Note: the PDK is modified. The flow below ran on ASAP7 with modified .lib files, in which the cells' delays, pin capacitances and power were randomly rescaled. The results are therefore not those of the original ASAP7. The other PDK files (.lef, .gds, wire RC) are unchanged.

File: config.mk
export PLATFORM = asap7
export DESIGN_NAME = instr_decode_unit_flat
export DESIGN_NICKNAME = d
export VERILOG_FILES = /design/src/rtl/instr_decode_unit_if.sv /design/src/rtl/instr_decode_unit.sv /design/src/flat_wrapper.sv
export SDC_FILE = /design/constraint.sdc
export NUM_CORES = 1
export LEC_CHECK = 0
export ABC_AREA = 0
export BC_NLDM_LIB_FILES = /design/modified/asap7sc7p5t_AO_RVT_FF_nldm_211120.lib /design/modified/asap7sc7p5t_INVBUF_RVT_FF_nldm_220122.lib /design/modified/asap7sc7p5t_OA_RVT_FF_nldm_211120.lib /design/modified/asap7sc7p5t_SIMPLE_RVT_FF_nldm_211120.lib /design/modified/asap7sc7p5t_SEQ_RVT_FF_nldm_220123.lib
export BUFFER_PORTS_ARGS = -buffer_cell BUFx2_ASAP7_75t_R
export CORE_ASPECT_RATIO = 2
export CORE_MARGIN = 3
export CORE_UTILIZATION = 53
export CORNER = BC
export DETAILED_ROUTE_END_ITERATION = 6
export PLACE_DENSITY_LB_ADDON = 0.05
export SLEW_MARGIN = 30
export SYNTH_ARGS = -nofsm -noshare
export SYNTH_HDL_FRONTEND = slang
export SYNTH_SLANG_ARGS = --single-unit
File: constraint.sdc
# times in ps, capacitances in fF
create_clock -name clk -period 210 [get_ports clk]
set_clock_uncertainty 15 [all_clocks]
set_input_delay 21 -clock clk [delete_from_list [all_inputs] [get_ports clk]]
set_output_delay 21 -clock clk [all_outputs]
set_load 10 [all_outputs]
File: src/rtl/instr_decode_unit_if.sv
// Fetch/issue bundle between instruction memory, instr_decode_unit and Logic_Unit.
// slave is the decode unit's view; master is the view of whatever drives it.
interface instr_decode_unit_if;
  logic [7:0] instr;
  logic       instr_valid;
  logic       instr_ready;
  logic [7:0] pc;
  logic [7:0] Decoder;
  logic [4:0] operand;
  logic       op_valid;
  logic       stall;
  logic       jmp_en;
  logic [7:0] jmp_addr;

  modport slave (
    input  instr, instr_valid, stall, jmp_en, jmp_addr,
    output instr_ready, pc, Decoder, operand, op_valid
  );

  modport master (
    output instr, instr_valid, stall, jmp_en, jmp_addr,
    input  instr_ready, pc, Decoder, operand, op_valid
  );
endinterface

File: src/rtl/instr_decode_unit.sv
// Fetch/decode front end for Logic_Unit: owns the program counter, fetches one byte per
// instruction and issues a one-hot Decoder select through a FETCH -> DECODE -> EXEC sequence.
module instr_decode_unit #(
  parameter logic [7:0] PC_RESET = 8'h00
) (
  input logic               clk,
  input logic               rst,
  instr_decode_unit_if.slave bus
);

  localparam logic [1:0] S_FETCH  = 2'd0;
  localparam logic [1:0] S_DECODE = 2'd1;
  localparam logic [1:0] S_EXEC   = 2'd2;

  logic [1:0] state;
  logic [7:0] pc_q;
  logic [7:0] ir_p0;
  logic [7:0] dec_p1;
  logic [4:0] operand_p1;
  logic       vld_p1;

  function automatic logic [7:0] onehot_op(input logic [2:0] opc);
    onehot_op = 8'b0000_0001 << opc;
  endfunction

  // Ready depends on state alone so upstream never sees a combinational loop through us.
  assign bus.instr_ready = (state == S_FETCH);
  assign bus.pc          = pc_q;
  assign bus.Decoder     = dec_p1;
  assign bus.operand     = operand_p1;
  assign bus.op_valid    = vld_p1;

  always_ff @(posedge clk) begin
    if (rst) begin
      state      <= S_FETCH;
      pc_q       <= PC_RESET;
      ir_p0      <= 8'h00;
      dec_p1     <= 8'h00;
      operand_p1 <= 5'h00;
      vld_p1     <= 1'b0;
    end else begin
      if (bus.jmp_en) begin
        pc_q <= bus.jmp_addr;
      end
      case (state)
        // p0: capture the instruction byte; a jump suppresses the accept entirely.
        S_FETCH: begin
          if (!bus.jmp_en && bus.instr_valid) begin
            ir_p0 <= bus.instr;
            pc_q  <= pc_q + 8'd1;
            state <= S_DECODE;
          end
        end
        // p1: expand the opcode, unless a jump flushes the fetched byte.
        S_DECODE: begin
          if (bus.jmp_en) begin
            state <= S_FETCH;
          end else begin
            dec_p1     <= onehot_op(ir_p0[7:5]);
            operand_p1 <= ir_p0[4:0];
            vld_p1     <= 1'b1;
            state      <= S_EXEC;
          end
        end
        S_EXEC: begin
          if (!bus.stall) begin
            dec_p1 <= 8'h00;
            vld_p1 <= 1'b0;
            state  <= S_FETCH;
          end
        end
        default: begin
          dec_p1 <= 8'h00;
          vld_p1 <= 1'b0;
          state  <= S_FETCH;
        end
      endcase
    end
  end

endmodule
File: src/flat_wrapper.sv
// flat-port wrapper written by rule: the top's interface ports become plain ports
module instr_decode_unit_flat 
#(
  parameter logic [7:0] PC_RESET = 8'h00
)
  (clk, rst, bus_instr, bus_instr_valid, bus_stall, bus_jmp_en, bus_jmp_addr, bus_instr_ready, bus_pc, bus_Decoder, bus_operand, bus_op_valid);
  instr_decode_unit_if bus_i ();
  input logic clk;
  input logic rst;
  input wire logic [$bits(bus_i.instr)-1:0] bus_instr;
  input wire logic [$bits(bus_i.instr_valid)-1:0] bus_instr_valid;
  input wire logic [$bits(bus_i.stall)-1:0] bus_stall;
  input wire logic [$bits(bus_i.jmp_en)-1:0] bus_jmp_en;
  input wire logic [$bits(bus_i.jmp_addr)-1:0] bus_jmp_addr;
  output wire logic [$bits(bus_i.instr_ready)-1:0] bus_instr_ready;
  output wire logic [$bits(bus_i.pc)-1:0] bus_pc;
  output wire logic [$bits(bus_i.Decoder)-1:0] bus_Decoder;
  output wire logic [$bits(bus_i.operand)-1:0] bus_operand;
  output wire logic [$bits(bus_i.op_valid)-1:0] bus_op_valid;
  assign bus_i.instr = bus_instr;
  assign bus_i.instr_valid = bus_instr_valid;
  assign bus_i.stall = bus_stall;
  assign bus_i.jmp_en = bus_jmp_en;
  assign bus_i.jmp_addr = bus_jmp_addr;
  assign bus_instr_ready = bus_i.instr_ready;
  assign bus_pc = bus_i.pc;
  assign bus_Decoder = bus_i.Decoder;
  assign bus_operand = bus_i.operand;
  assign bus_op_valid = bus_i.op_valid;
  instr_decode_unit #(.PC_RESET(PC_RESET)) u_core (.clk(clk), .rst(rst), .bus(bus_i));
endmodule
File: asap7_excerpts/config.mk
# From asap7/config.mk (excerpt)
# The design's config.mk overrides what is set with ?=.
export DONT_USE_CELLS          = *x1p*_ASAP7* *xp*_ASAP7*
export DONT_USE_CELLS          += SDF* ICG*
export PLACE_DENSITY ?= 0.60
export MIN_ROUTING_LAYER       ?= M2
export MIN_CLK_ROUTING_LAYER   ?= M4
export MAX_ROUTING_LAYER       ?= M7
File: asap7_excerpts/tech.lef
# From asap7/lef/asap7_tech_1x_201209.lef (excerpt)
LAYER M2
  TYPE ROUTING ;
  DIRECTION HORIZONTAL ;
  WIDTH 0.018 ;
  PITCH 0.045 0.036 ;
END M2
LAYER M3
  TYPE ROUTING ;
  DIRECTION VERTICAL ;
  PITCH 0.036 ;
  WIDTH 0.018 ;
END M3
LAYER M4
  TYPE ROUTING ;
  DIRECTION HORIZONTAL ;
  PITCH 0.048 ;
  WIDTH 0.024 ;
END M4
LAYER M5
  TYPE ROUTING ;
  DIRECTION VERTICAL ;
  PITCH 0.048 ;
  WIDTH 0.024 ;
END M5
LAYER M6
  TYPE ROUTING ;
  DIRECTION HORIZONTAL ;
  PITCH 0.064 ;
  WIDTH 0.032 ;
END M6
LAYER M7
  TYPE ROUTING ;
  DIRECTION VERTICAL ;
  PITCH 0.064 ;
  WIDTH 0.032 ;
  TYPE ROUTING ;
  DIRECTION VERTICAL ;
END M7
# From asap7/lef/asap7sc7p5t_28_R_1x_220121a.lef (excerpt)
SITE asap7sc7p5t
  CLASS CORE ;
  SIZE 0.054 BY 0.270 ;
END asap7sc7p5t
File: asap7_excerpts/setRC.tcl
# From asap7/setRC.tcl (excerpt)
# Resistance in kohm and capacitance in fF, per um of wire. Final timing uses extracted values instead.
set_layer_rc -layer M2 -resistance 4.62311E-02 -capacitance 1.84542E-01
set_layer_rc -layer M3 -resistance 3.63251E-02 -capacitance 1.53955E-01
set_layer_rc -layer M4 -resistance 2.03083E-02 -capacitance 1.89434E-01
set_layer_rc -layer M5 -resistance 1.93005E-02 -capacitance 1.71593E-01
set_layer_rc -layer M6 -resistance 1.18619E-02 -capacitance 1.76146E-01
set_layer_rc -layer M7 -resistance 1.25311E-02 -capacitance 1.47030E-01
set_wire_rc -signal -resistance 3.23151E-02 -capacitance 1.73323E-01
set_wire_rc -clock -resistance 5.13971E-02 -capacitance 1.44549E-01
File: asap7_excerpts/modified/cells.lib
/* modified .lib (not the original values) */
/* Excerpt of the modified library that the flow read. It holds, for a selection of cell families,
   the type with the most total area after synthesis (run 1). It also covers part of the worst setup
   path after synthesis (run 1). Some of that path's arcs have their delay table, with only the
   index points near the path's slews and loads. The other tables are samples, cut to their first
   index points. All files have the units and conditions of the first. Everything else is left out.
   */
/* /design/modified/asap7sc7p5t_AO_RVT_FF_nldm_211120.lib (modified) */
library (asap7sc7p5t_AO_RVT_FF_nldm_211120) {
  delay_model : table_lookup;
  capacitive_load_unit (1,ff);
  leakage_power_unit : "1pW";
  time_unit : "1ps";
  voltage_unit : "1V";
  input_threshold_pct_fall : 50;
  input_threshold_pct_rise : 50;
  nom_voltage : 0.77;
  output_threshold_pct_fall : 50;
  output_threshold_pct_rise : 50;
  slew_lower_threshold_pct_fall : 10;
  slew_lower_threshold_pct_rise : 10;
  slew_upper_threshold_pct_fall : 90;
  slew_upper_threshold_pct_rise : 90;
  lu_table_template (delay_template_7x7_x1) {
    variable_1 : input_net_transition;
    variable_2 : total_output_net_capacitance;
  }
  cell (AOI21x1_ASAP7_75t_R) {
    area : 0.11664;
    leakage_power () {
      value : 60.5944;
    }
    pin (Y) {
      direction : output;
      function : "(!A1 * !B) + (!A2 * !B)";
      max_capacitance : 23.04;
      timing () {
        related_pin : "A1";
        timing_sense : negative_unate;
        timing_type : combinational;
        cell_rise (delay_template_7x7_x1) {
          index_1 ("5, 10, 20");
          index_2 ("0.36, 0.72, 1.44");
          values ( \
            "5.90846, 6.93433, 8.88896", \
            "6.83927, 7.97972, 9.96821", \
            "8.11276, 9.42594, 11.7704" \
          );
        }
      }
    }
    pin (A1) {
      direction : input;
      capacitance : 1.22739;
    }
    pin (A2) {
      direction : input;
      capacitance : 1.07887;
    }
    pin (B) {
      direction : input;
      capacitance : 1.2292;
    }
  }
}
/* /design/modified/asap7sc7p5t_INVBUF_RVT_FF_nldm_220122.lib (modified) */
library (asap7sc7p5t_INVBUF_RVT_FF_nldm_211120) {
  lu_table_template (delay_template_7x7_x1) {
    variable_1 : input_net_transition;
    variable_2 : total_output_net_capacitance;
  }
  power_lut_template (power_template_7x7_x1) {
    variable_1 : input_transition_time;
    variable_2 : total_output_net_capacitance;
  }
  cell (BUFx2_ASAP7_75t_R) {
    area : 0.0729;
    leakage_power () {
      value : 89.588;
    }
    pin (Y) {
      direction : output;
      function : "A";
      max_capacitance : 92.16;
      timing () {
        related_pin : "A";
        timing_sense : positive_unate;
        timing_type : combinational;
        cell_rise (delay_template_7x7_x1) {
          index_1 ("5, 10, 20");
          index_2 ("1.44, 2.88, 5.76");
          values ( \
            "11.1647, 13.1768, 16.7448", \
            "12.5062, 14.5133, 18.0834", \
            "14.8837, 16.8782, 20.4393" \
          );
        }
      }
    }
    pin (A) {
      direction : input;
      capacitance : 0.721303;
    }
  }
  cell (INVx1_ASAP7_75t_R) {
    area : 0.04374;
    leakage_power () {
      value : 36.5301;
    }
    pin (Y) {
      direction : output;
      function : "!A";
      max_capacitance : 46.08;
      timing () {
        related_pin : "A";
        timing_sense : negative_unate;
        timing_type : combinational;
        cell_rise (delay_template_7x7_x1) {
          index_1 ("10, 20, 40");
          index_2 ("5.76, 11.52");
          values ( \
            "27.0517, 47.2611", \
            "31.7284, 51.8737", \
            "41.0155, 61.4801" \
          );
        }
      }
      internal_power () {
        related_pin : "A";
        rise_power (power_template_7x7_x1) {
          index_1 ("5, 10");
          index_2 ("0.72, 1.44, 2.88");
          values ( \
            "0.190459, 0.196155, 0.200829", \
            "0.183379, 0.186808, 0.190277" \
          );
        }
      }
    }
    pin (A) {
      direction : input;
      capacitance : 0.758925;
    }
  }
}
/* /design/modified/asap7sc7p5t_OA_RVT_FF_nldm_211120.lib (modified) */
library (asap7sc7p5t_OA_RVT_FF_nldm_211120) {
  lu_table_template (delay_template_7x7_x1) {
    variable_1 : input_net_transition;
    variable_2 : total_output_net_capacitance;
  }
  power_lut_template (power_template_7x7_x1) {
    variable_1 : input_transition_time;
    variable_2 : total_output_net_capacitance;
  }
  cell (OA211x2_ASAP7_75t_R) {
    area : 0.11664;
    leakage_power () {
      value : 83.5012;
    }
    pin (Y) {
      direction : output;
      function : "(A1 * B * C) + (A2 * B * C)";
      max_capacitance : 92.16;
      internal_power () {
        related_pin : "C";
        when : "(!A1 * A2 * B)";
        rise_power (power_template_7x7_x1) {
          index_1 ("5, 10");
          index_2 ("1.44, 2.88");
          values ( \
            "0.295083, 0.302797", \
            "0.292346, 0.299799" \
          );
        }
      }
    }
    pin (A1) {
      direction : input;
      capacitance : 0.698104;
    }
    pin (A2) {
      direction : input;
      capacitance : 0.735841;
    }
    pin (B) {
      direction : input;
      capacitance : 0.563752;
    }
    pin (C) {
      direction : input;
      capacitance : 0.576967;
    }
  }
  cell (OA21x2_ASAP7_75t_R) {
    area : 0.10206;
    pin (Y) {
      direction : output;
      function : "(A1 * B) + (A2 * B)";
      max_capacitance : 92.16;
      timing () {
        related_pin : "A1";
        timing_sense : positive_unate;
        timing_type : combinational;
        cell_rise (delay_template_7x7_x1) {
          index_1 ("10, 20");
          index_2 ("1.44, 2.88, 5.76");
          values ( \
            "14.6664, 16.8371, 20.5516", \
            "17.0694, 19.2177, 22.9247" \
          );
        }
      }
    }
    pin (A1) {
      direction : input;
      capacitance : 0.797681;
    }
    pin (A2) {
      direction : input;
      capacitance : 0.836552;
    }
    pin (B) {
      direction : input;
      capacitance : 0.820854;
    }
  }
}
/* /design/modified/asap7sc7p5t_SIMPLE_RVT_FF_nldm_211120.lib (modified) */
library (asap7sc7p5t_SIMPLE_RVT_FF_nldm_250407) {
  lu_table_template (delay_template_7x7) {
    variable_1 : input_net_transition;
    variable_2 : total_output_net_capacitance;
  }
  cell (AND2x2_ASAP7_75t_R) {
    area : 0.08748;
    cell_leakage_power : 71.2838;
    leakage_power () {
      value : 71.2838;
    }
    pin (Y) {
      direction : output;
      function : "(A * B)";
      max_capacitance : 92.16;
    }
    pin (A) {
      direction : input;
      capacitance : 0.701253;
    }
    pin (B) {
      direction : input;
      capacitance : 0.715494;
    }
  }
  cell (AND3x1_ASAP7_75t_R) {
    area : 0.08748;
    pin (Y) {
      direction : output;
      function : "(A * B * C)";
      max_capacitance : 46.08;
      timing () {
        related_pin : "A";
        timing_sense : positive_unate;
        timing_type : combinational;
        cell_rise (delay_template_7x7) {
          index_1 ("40, 80, 160");
          index_2 ("0.72, 1.44, 2.88");
          values ( \
            "32.0985, 35.7296, 42.0388", \
            "38.7701, 42.4386, 48.6813", \
            "48.1108, 52.0059, 58.3729" \
          );
        }
      }
    }
    pin (A) {
      direction : input;
      capacitance : 0.810119;
    }
    pin (B) {
      direction : input;
      capacitance : 0.759434;
    }
    pin (C) {
      direction : input;
      capacitance : 0.800317;
    }
  }
  cell (NAND2x1_ASAP7_75t_R) {
    area : 0.08748;
    cell_leakage_power : 40.1625;
    leakage_power () {
      value : 40.1625;
    }
    pin (Y) {
      direction : output;
      function : "(!A) + (!B)";
      max_capacitance : 46.08;
      timing () {
        related_pin : "A";
        timing_sense : negative_unate;
        timing_type : combinational;
        cell_rise (delay_template_7x7) {
          index_1 ("5, 10, 20");
          index_2 ("0.72, 1.44");
          values ( \
            "9.92632, 12.4892", \
            "12.0243, 14.6025", \
            "15.7367, 18.8044" \
          );
        }
      }
    }
    pin (A) {
      direction : input;
      capacitance : 1.14372;
    }
    pin (B) {
      direction : input;
      capacitance : 1.14538;
    }
  }
  cell (NOR2x1_ASAP7_75t_R) {
    area : 0.08748;
    cell_leakage_power : 44.4967;
    leakage_power () {
      value : 44.4967;
    }
    pin (Y) {
      direction : output;
      function : "(!A * !B)";
      max_capacitance : 46.08;
      timing () {
        related_pin : "A";
        timing_sense : negative_unate;
        timing_type : combinational;
        cell_rise (delay_template_7x7) {
          index_1 ("5, 10");
          index_2 ("0.72, 1.44, 2.88");
          values ( \
            "8.71783, 11.145, 15.8923", \
            "10.2837, 12.7884, 17.5594" \
          );
        }
      }
    }
    pin (A) {
      direction : input;
      capacitance : 1.35091;
    }
    pin (B) {
      direction : input;
      capacitance : 1.3692;
    }
  }
  cell (OR3x1_ASAP7_75t_R) {
    area : 0.08748;
    cell_leakage_power : 69.1664;
    leakage_power () {
      value : 69.1664;
    }
    pin (Y) {
      direction : output;
      function : "(A) + (B) + (C)";
      max_capacitance : 46.08;
      timing () {
        related_pin : "A";
        timing_sense : positive_unate;
        timing_type : combinational;
        cell_rise (delay_template_7x7) {
          index_1 ("5, 10");
          index_2 ("0.72, 1.44, 2.88");
          values ( \
            "7.589, 9.17024, 12.134", \
            "8.65807, 10.2413, 13.2108" \
          );
        }
      }
    }
    pin (A) {
      direction : input;
      capacitance : 0.830193;
    }
    pin (B) {
      direction : input;
      capacitance : 0.778747;
    }
    pin (C) {
      direction : input;
      capacitance : 0.82076;
    }
  }
  cell (XNOR2x2_ASAP7_75t_R) {
    area : 0.16038;
    cell_leakage_power : 175.976;
    leakage_power () {
      value : 175.976;
    }
    pin (Y) {
      direction : output;
      function : "(A * B) + (!A * !B)";
      max_capacitance : 92.16;
      timing () {
        related_pin : "A";
        timing_sense : non_unate;
        timing_type : combinational;
        cell_rise (delay_template_7x7) {
          index_1 ("5, 10, 20");
          index_2 ("1.44, 2.88, 5.76");
          values ( \
            "23.2235, 25.763, 30.3223", \
            "24.5176, 27.0631, 31.6178", \
            "26.7824, 29.3247, 33.8912" \
          );
        }
      }
    }
    pin (A) {
      direction : input;
      capacitance : 1.2554;
    }
    pin (B) {
      direction : input;
      capacitance : 1.17663;
    }
  }
}
/* /design/modified/asap7sc7p5t_SEQ_RVT_FF_nldm_220123.lib (modified) */
library (asap7sc7p5t_SEQ_RVT_FF_nldm_220123) {
  lu_table_template (delay_template_7x7) {
    variable_1 : input_net_transition;
    variable_2 : total_output_net_capacitance;
  }
  power_lut_template (passive_power_template_7x1) {
    variable_1 : input_transition_time;
  }
  cell (DFFHQNx1_ASAP7_75t_R) {
    area : 0.2916;
    leakage_power () {
      value : 177.824;
    }
    pin (QN) {
      direction : output;
      function : "IQN";
      max_capacitance : 46.08;
      timing () {
        related_pin : "CLK";
        timing_sense : non_unate;
        timing_type : rising_edge;
        cell_fall (delay_template_7x7) {
          index_1 ("5, 10, 20");
          index_2 ("2.88, 5.76, 11.52");
          values ( \
            "39.4872, 47.9042, 61.9429", \
            "40.9402, 49.3563, 63.3811", \
            "43.5147, 51.9335, 65.987" \
          );
        }
      }
    }
    pin (CLK) {
      direction : input;
      capacitance : 0.54811;
      internal_power () {
        when : "(!D * !QN)";
        fall_power (passive_power_template_7x1) {
          index_1 ("5, 10, 20");
          values ( \
            "0.598549, 0.593718, 0.589418" \
          );
        }
      }
    }
    pin (D) {
      direction : input;
      capacitance : 0.652417;
    }
    ff (IQN,IQNN) {
      clocked_on : "CLK";
      next_state : "!D";
    }
  }
}
# results with the modified .lib
## Word level (Yosys, flattened, before mapping)

Index checks and enable logic that the tools add are counted.
W data, S select, Z words.

- Add/sub/neg operators: 1
- Eq/ne operators: 5
- Shifts and indexed selects: 1
- Multiplexer cells: 13
- Bitwise logic cells: 2
- Reductions and logical operators: 7

Operators by type and width:

| kind | number |
|---|---|
| $mux W8 | 5 |
| $pmux W8 S3 | 1 |
| $add A8 B1 Y8 const B | 1 |
| $shl A1 B3 Y8 const A | 1 |
| $mux W2 | 3 |
| $pmux W2 S3 | 1 |
| $reduce_and A2 Y1 | 3 |
| $ne A2 B2 Y1 const B | 2 |
| $pmux W1 S3 | 1 |
| $reduce_and A3 Y1 | 1 |
| $eq A2 B1 Y1 const B | 1 |
| $eq A2 B2 Y1 const B | 1 |
| $logic_not A2 Y1 | 1 |
| $mux W1 | 2 |
| $ne A2 B1 Y1 const B | 1 |
| $not A1 Y1 | 2 |
| $logic_and A1 B1 Y1 | 1 |
| $logic_not A1 Y1 | 1 |

- Flip-flop bits (word level): 32
- Bits of input ports: 21
- Output and inout port bits: 23
- Word-level logic and storage cells: 35

## Depth between registers and ports, before layout

Gate-level depths: netlist (run 1).

- Word-level depth: 4
- Depth in mapped cells: 6

## Worst setup path after synthesis (run 1)

No wires, ideal clock.

- Path kind: reg2reg
- From: register u_core.pc_q[0] (netlist: u_core.bus.pc[0])
- To: register u_core.pc_q[0] (netlist: u_core.bus.pc[0])
- Arrival: 160.7 ps
- Required time: 180.8 ps
- Slack: 20.1 ps
- Cell stages (with the launch flop): 4
- Clock period less this slack: 189.9 ps
- Path through: DFFHQNx1 > INVx1 > AND3x1 > OA21x2

- Word-level cells in the longest chain between the ends: 3
- Elaborated cells between the ends (all ways): 4
- Classes of those cells: 1 x add/sub; 3 x mux

Ends and longest elaborated chain:

| element | RTL line | text |
|---|---|---|
| from (decl) | instr_decode_unit.sv:16 | `logic [7:0] pc_q;` |
| from (signal assigned) | instr_decode_unit.sv:43 | `pc_q <= bus.jmp_addr;` |
| from (signal assigned) | instr_decode_unit.sv:50 | `pc_q <= pc_q + 8'd1;` |
| $add A8 B1 Y8 / $mux W8 (equally long branches) | instr_decode_unit.sv:50, instr_decode_unit.sv:42 |  |
| $mux W8 | instr_decode_unit.sv:48 | `if (!bus.jmp_en && bus.instr_valid) begin` |
| $mux W8 (*) | instr_decode_unit.sv:45 | `case (state)` |

Mark *: on every way between the ends. The rest lies on a longest branch, timed or not.
A chain may end at the register's enable or synchronous reset.

## Final worst setup path (run 1)

- From: register u_core.state[0]
- To: register u_core.pc_q[7] (netlist: u_core.bus.pc[7])

- Word-level cells in the longest chain between the ends: 2

Ends and longest elaborated chain:

| element | RTL line | text |
|---|---|---|
| from (decl) | instr_decode_unit.sv:15 | `logic [1:0] state;` |
| from (signal assigned) | instr_decode_unit.sv:35 | `state <= S_FETCH;` |
| from (signal assigned) | instr_decode_unit.sv:51 | `state <= S_DECODE;` |
| from (signal assigned) | instr_decode_unit.sv:57 | `state <= S_FETCH;` |
| $logic_not A2 Y1 | instr_decode_unit.sv:45 |  |
| $mux W8 | instr_decode_unit.sv:45 |  |

Every way passes these cells.

## Use of the excerpt's cells after synthesis (run 1)

Instances and area:

| cell type | number | area of all instances (um^2) |
|---|---|---|
| DFFHQNx1 | 32 | 9.331 |
| OA211x2 | 16 | 1.866 |
| INVx1 | 34 | 1.487 |
| OA21x2 | 11 | 1.123 |
| AOI21x1 | 9 | 1.050 |
| NAND2x1 | 12 | 1.050 |
| OR3x1 | 10 | 0.875 |
| AND2x2 | 5 | 0.437 |
| BUFx2 | 6 | 0.437 |
| AND3x1 | 3 | 0.262 |
| NOR2x1 | 3 | 0.262 |
| XNOR2x2 | 1 | 0.160 |
| other types (16) | 36 | 4.170 |
| all cells | 178 | 22.512 |

## Worst setup path after synthesis (run 1), arc by arc

No wires, ideal clock.

- Path kind: reg2reg
- Clock arrival at the launching flip-flop: 0.0 ps

Arcs:

| cell type | timing arc | transitions | input transition (ps) | fanout | load capacitance (fF) | arc delay (ps) | arrival at the output (ps) |
|---|---|---|---|---|---|---|---|
| DFFHQNx1 | CLK -> QN | rise -> fall | 0.0 | 7 | 5.65 | 46.1 | 46.1 |
| INVx1 | A -> Y | fall -> rise | 35.8 | 3 | 11.35 | 58.9 | 105.0 |
| AND3x1 | A -> Y | rise -> rise | 95.5 | 1 | 0.79 | 40.9 | 145.9 |
| OA21x2 | A1 -> Y | rise -> rise | 15.4 | 1 | 0.65 | 14.8 | 160.7 |

- Arrival: 160.7 ps
- Required time: 180.8 ps
- Slack: 20.1 ps

# results with the modified .lib
==> flow_metrics.env, run 1 <==
export IMPL_max_slew_margin=0.7818
export IMPL_synth_simple_gate_area_share=0.2105
export IMPL_design_core_area_um2=40.42
export IMPL_gp_congestion=0.5450
export IMPL_worst_path_max_fanout=15
export IMPL_synth_comb_area_leader="compound AO/OA/AOI/OAI gates"
export IMPL_ys_warnings_count=1
export IMPL_vias_per_cell=5.824
export IMPL_path_delay_family="simple AND/OR/NAND/NOR gates"
export IMPL_finalSetupTns_ps=0
export IMPL_first_iter_violations=49
export IMPL_arrival_ps=202
export IMPL_ctsHoldBuffers=12
export IMPL_required_ps=222
export IMPL_clkPwrFrac=0.287
export IMPL_synth_top_area_share=0.4145
export IMPL_synth_seq_cells=32
export IMPL_m3_usage=0.09086
export IMPL_maxCapViolCount=0
export IMPL_worst_pin_slew_ps=69.83
export IMPL_fill_cells=249
export IMPL_dr_pass1_iters=4
export IMPL_worstSetupStartpointType="flip-flop"
export IMPL_insertedDiodeCount=0
export IMPL_vdd_drop_max_v=0.005145
export IMPL_postCtsSetupRepairBufs=0
export IMPL_fin_crit_ps=189.9
export IMPL_area_growth_pct=29.01
export IMPL_htreeDepth=2
export IMPL_clockBufferDepth=2
export IMPL_path_cells="AND3x4, AND2x4, AND3x1, OA21x2"
export IMPL_synth_compound_area_share=0.2617
export IMPL_via_count=1788
export IMPL_placed_area_um2=27.37
export IMPL_hold_path_startpoint="bus_instr[5]"
export IMPL_synthesis_area_um2=22.51
export IMPL_wl_um=544
export IMPL_endpoint_kind="flip-flop"
export IMPL_synth_seq_area_share=0.4145
export IMPL_power_frac_comb=0.233
export IMPL_top_usage_layer="M3"
export IMPL_p_sw_frac=0.3520
export IMPL_synth_xor_area_frac=0.007124
export IMPL_fmax_mhz=5265
export IMPL_yosysTopAreaCell="DFFHQNx1"
export IMPL_die_x_um=10.61
export IMPL_crit_start="u_core.state[0]"
export IMPL_layout_drive_gt1_share=0.4689
export IMPL_grt_max_degree=18
export IMPL_hold_class="input pin to flip-flop"
export IMPL_wire_per_inst_um=1.772
export IMPL_ys_flop_type="DFFHQNx1"
export IMPL_finalInstanceArea_um2=29.04
export IMPL_setup_viol=0
export IMPL_finalPower_uw=432.6
export IMPL_fin_crit_sh=0.9044
export IMPL_drc=0
export IMPL_first_global_vias=1841
export IMPL_slowest_delay_ps=53
export IMPL_outcome="complete, no violations"
export IMPL_worstSetupPathType="flip-flop to flip-flop"
export IMPL_clock_sinks=32
export IMPL_yosys_top_cells_area="DFFHQNx1 41%, OA211x2 8.3%, INVx1 6.6%"
export IMPL_synth_most_common_cell="INVx1"
export IMPL_path_clk_slew_ps=19
export IMPL_ios=44
export IMPL_antenna_left=0
export IMPL_synthTopCellsByCount="34 x INVx1, 32 x DFFHQNx1, 16 x OA211x2, 12 x NAND2x1, 11 x OA21x2"
export IMPL_syn_avg_cell_area_um2=0.1265
export IMPL_grt_util_m2=0.05814
export IMPL_critPathBufInv=0
export IMPL_m4_usage=0.03102
export IMPL_crit_slowest_cell="DFFHQNx1"
export IMPL_power_leakage_nw=17.07
export IMPL_synthAdderAreaFrac=0
export IMPL_io_buffers=43
export IMPL_power_share_sequential=0.481
export IMPL_rsz0062_at_grt="no"
export IMPL_timing_rr_start="u_core.state[0]"
export IMPL_syn_inst=178
export IMPL_cts_resized=0
export IMPL_die_area_um2=161.4
export IMPL_hold_viol_final=0
export IMPL_async_reset_ff_frac=0
export IMPL_synth_fp_nets=199
export IMPL_p_int_uw=280.3
export IMPL_grt_remaining_overflow=0
export IMPL_cts_made_buffers=5
export IMPL_hpwl_um=445.3
export IMPL_slew_violations=0
export IMPL_p_per_area_mw_per_mm2=14890
export IMPL_cts_root_buf="BUFx2"
export IMPL_die_height_um=15.22
export IMPL_nNetsFinal=262
export IMPL_yosysUniqueCellTypes=28
export IMPL_grt_pass1_wl_um=853
export IMPL_insertion_delay_ps=34
export IMPL_start_util=0.5570
export IMPL_switchingPower_uw=152.3
export IMPL_grt_usage=0.04144
export IMPL_cts_tree="done"
export IMPL_num_rows=33
layout by cell type (no fill, tap or decap):
master     n
INVx1     34
AOI211x1   2
AO32x1     5
AO21x1     6
OA22x2     1
DFFHQNx1  32
BUFx6f     1
OA211x2   16
XNOR2x2    1
OR2x2      2
AO22x1     1
OAI21x1    1
NAND3x1    1
NOR2x1     3
AND2x2     5
OA21x2    11
NAND2x1   12
AND3x4     1
OR3x2      1
AOI21x1    9
BUFx3      8
AND3x1     3
BUFx2     64
AND2x4     1
OR4x1      8
OR5x1      1
OR3x4      1
OR3x1     10
through the flow:
step                        util  setup slack, ps  instances  hold slack (ps)
after CTS                 0.7132            20.42        304           0.4408
after detailed placement  0.6771            16.87        285            25.17
final                     0.7186            20.08        307            1.238
after global routing      0.7186            16.47        307           0.1839
after floorplan                -            20.06        178            13.64
after global placement    0.6771            19.81        285            24.82
path summary, 6_finish.rpt:
path	cells past startpoint	end	slack [ps]
max reg2reg	4	u_core.bus.pc[7]	20
min reg2reg	2	u_core.ir_p0[0]	32
min	3	u_core.ir_p0[5]	1
max	4	u_core.bus.pc[7]	20
per-layer routing:
layer  vias up  part of all wire  wire length, um
M6           0                 0                0
M4          30              0.13               71
M5           0             0.072               39
M3          93              0.52              284
M1         732                 -                -
M7           -                 0                0
M2         933              0.27              149
power groups by stage:
stage               Combinational [mW]  Sequential (mW)  Clock (mW)
finish                           0.101            0.208       0.124
global route                     0.105            0.208       0.132
CTS                              0.100            0.208       0.124
detailed placement              0.0956            0.215           0
global placement                0.0944            0.215           0
floorplan                       0.0779            0.213           0
worst min-delay path, stage by stage:
cell	delay [ps]
BUFx2	9
OR3x1	7
OA211x2	13
logic make-up (layout without fill, tap and decap cells):
| kind of cell | after synthesis | after routing |
|---|---|---|
| AO/OA/AOI/OAI | 52 | 52 |
| XOR/XNOR | 1 | 1 |
| buffers and inverters | 44 | 107 |
| flip-flops | 32 | 32 |
| AND/OR/NAND/NOR | 49 | 49 |
final cells by class:
| type | instances | area [um^2] | area share |
|---|---|---|---|
| tap | 66 | 1.925 | 0.06626 |
| inverter | 34 | 1.487 | 0.05120 |
| timing repair buffer | 66 | 4.928 | 0.1697 |
| multi-input combinational | 102 | 10.79 | 0.3715 |
| sequential | 32 | 9.331 | 0.3213 |
| clock buffer | 7 | 0.5832 | 0.02008 |
sequential cells by signal (all words and copies together) (netlist names):
register / cells
u_core.bus.pc: 8
u_core.bus.Decoder: 8
u_core.ir_p0: 8
u_core.bus.op_valid: 1
u_core.state: 2
u_core.bus.operand: 5
Note: power is estimated with default switching activity, not from simulation.
==> inputs of run 2 (changes only) <==
Settings changed: GPL_ROUTABILITY_DRIVEN from default to 0, RECOVER_POWER from default to 100.
# results with the modified .lib
==> flow_metrics.env, run 2 (same netlist as run 1, synthesis figures left out) <==
export IMPL_cts_made_buffers=5
export IMPL_worstSetupPathType="flip-flop to flip-flop"
export IMPL_layout_commonest_cell="BUFx2"
export IMPL_fin_crit_ps=193.8
export IMPL_start_util=0.5570
export IMPL_vdd_drop_max_v=0.005155
export IMPL_htreeDepth=2
export IMPL_fin_cells=307
export IMPL_nNetsFinal=262
export IMPL_m4_length_um=71
export IMPL_fmax_mhz=5161
export IMPL_die_area_um2=161.4
export IMPL_max_slew_margin=0.7829
export IMPL_fin_crit_sh=0.9226
export IMPL_antenna_left=0
export IMPL_fin_hold_ws_ps=1.263
export IMPL_grt_max_degree=18
export IMPL_grt_pass1_wl_um=853
export IMPL_io_buffers=43
export IMPL_required_ps=222
export IMPL_seqCellArea_um2=9.331
export IMPL_arrival_ps=206
export IMPL_insertedDiodeCount=0
export IMPL_slew_violations=0
export IMPL_rsz0062_at_grt="no"
export IMPL_clock_sinks=32
export IMPL_die_height_um=15.22
export IMPL_hold_path_startpoint="bus_instr[5]"
export IMPL_cts_root_buf="BUFx2"
export IMPL_cts_resized=0
export IMPL_wl_um=547
export IMPL_design_core_area_um2=40.42
export IMPL_die_x_um=10.61
export IMPL_first_global_vias=1841
export IMPL_path_clk_slew_ps=19
export IMPL_dr_pass1_iters=4
export IMPL_m2_length_um=152
export IMPL_wire_per_inst_um=1.782
export IMPL_insertion_delay_ps=34
export IMPL_crit_start="u_core.state[0]"
export IMPL_worst_pin_slew_ps=69.46
export IMPL_multiInputGateArea_um2=10.67
export IMPL_utilization=0.7150
export IMPL_clockBufferDepth=2
export IMPL_outcome="complete, no violations"
export IMPL_maxCapViolCount=0
export IMPL_first_iter_violations=43
export IMPL_ctsHoldBuffers=12
export IMPL_placed_cells=285
export IMPL_via_count=1796
export IMPL_ios=44
export IMPL_layout_drive_gt1_share=0.4647
export IMPL_fill_cells=252
export IMPL_worst_path_max_fanout=15
export IMPL_vias_per_cell=5.850
export IMPL_endpoint_kind="flip-flop"
export IMPL_setup_viol=0
export IMPL_hold_viol_final=0
export IMPL_wl_m3_um=284
export IMPL_p_per_area_mw_per_mm2=14940
export IMPL_num_rows=33
export IMPL_power_leakage_nw=16.90
export IMPL_area_growth_pct=28.37
export IMPL_timing_rr_start="u_core.state[0]"
export IMPL_hpwl_um=445.3
export IMPL_worstSetupStartpointType="flip-flop"
export IMPL_layout_common_cells="66 x BUFx2, 34 x INVx1, 32 x DFFHQNx1"
export IMPL_drc=0
export IMPL_grt_remaining_overflow=0
export IMPL_postCtsSetupRepairBufs=0
export IMPL_cts_tree="done"
export IMPL_hold_class="input pin to flip-flop"
export IMPL_finalSetupTns_ps=0
export IMPL_grt_usage=0.04144
==> run 2: changes by cell type in the layout (fill, tap and decap cells not counted) <==
cell / change
BUFx3: -2
BUFx2: +2
AND3x4: -1
AND3x1: +1
==> run 2: path summary, 6_finish.rpt <==
kind	endpoint	slack [ps]	cells past startpoint
max reg2reg	u_core.bus.pc[7]	16	4
min reg2reg	u_core.ir_p0[0]	32	2
max	u_core.bus.pc[7]	16	4
min	u_core.ir_p0[5]	1	3
==> run 2: area by class of cell <==
cell class,count,share of cell area
Clock buffer,7,0.02018
Inverter,34,0.05146
Multi-Input combinational cell,102,0.3693
Sequential cell,32,0.3229
Tap cell,66,0.06660
Timing Repair Buffer,66,0.1695
==> run 2: per-stage QoR <==
step / setup WS, ps / instance area, um^2 / power, mW
finish: 16.25 / 28.90 / 0.4318
global route: 11.31 / 28.90 / 0.4437
CTS: 20.42 / 28.82 / 0.4321
detailed placement: 16.87 / 27.37 / 0.3105
global placement: 19.81 / 27.37 / 0.3089
floorplan: 20.06 / 22.51 / 0.2911
==> run 2: layer usage <==
layer | GRT usage | vias to the layer above | share of wire
M4 | 0.03102 | 32 | 0.13
M1 | - | 732 | -
M5 | 0.02225 | 0 | 0.071
M3 | 0.09086 | 102 | 0.52
M6 | 0 | 0 | 0
M7 | 0 | - | 0
M2 | 0.05814 | 930 | 0.28
==> run 2: report_power, final <==
part	internal, mW	switching [mW]	total (mW)
logic	0.0401	0.0596	0.0998
clock network	0.0421	0.0821	0.124
registers	0.197	0.0105	0.208
==> run 2: worst max-delay path, stage by stage (launching register included) <==
cell	delay, ps
DFFHQNx1	52
AND3x1	39
AND2x4	36
AND3x1	31
OA21x2	14
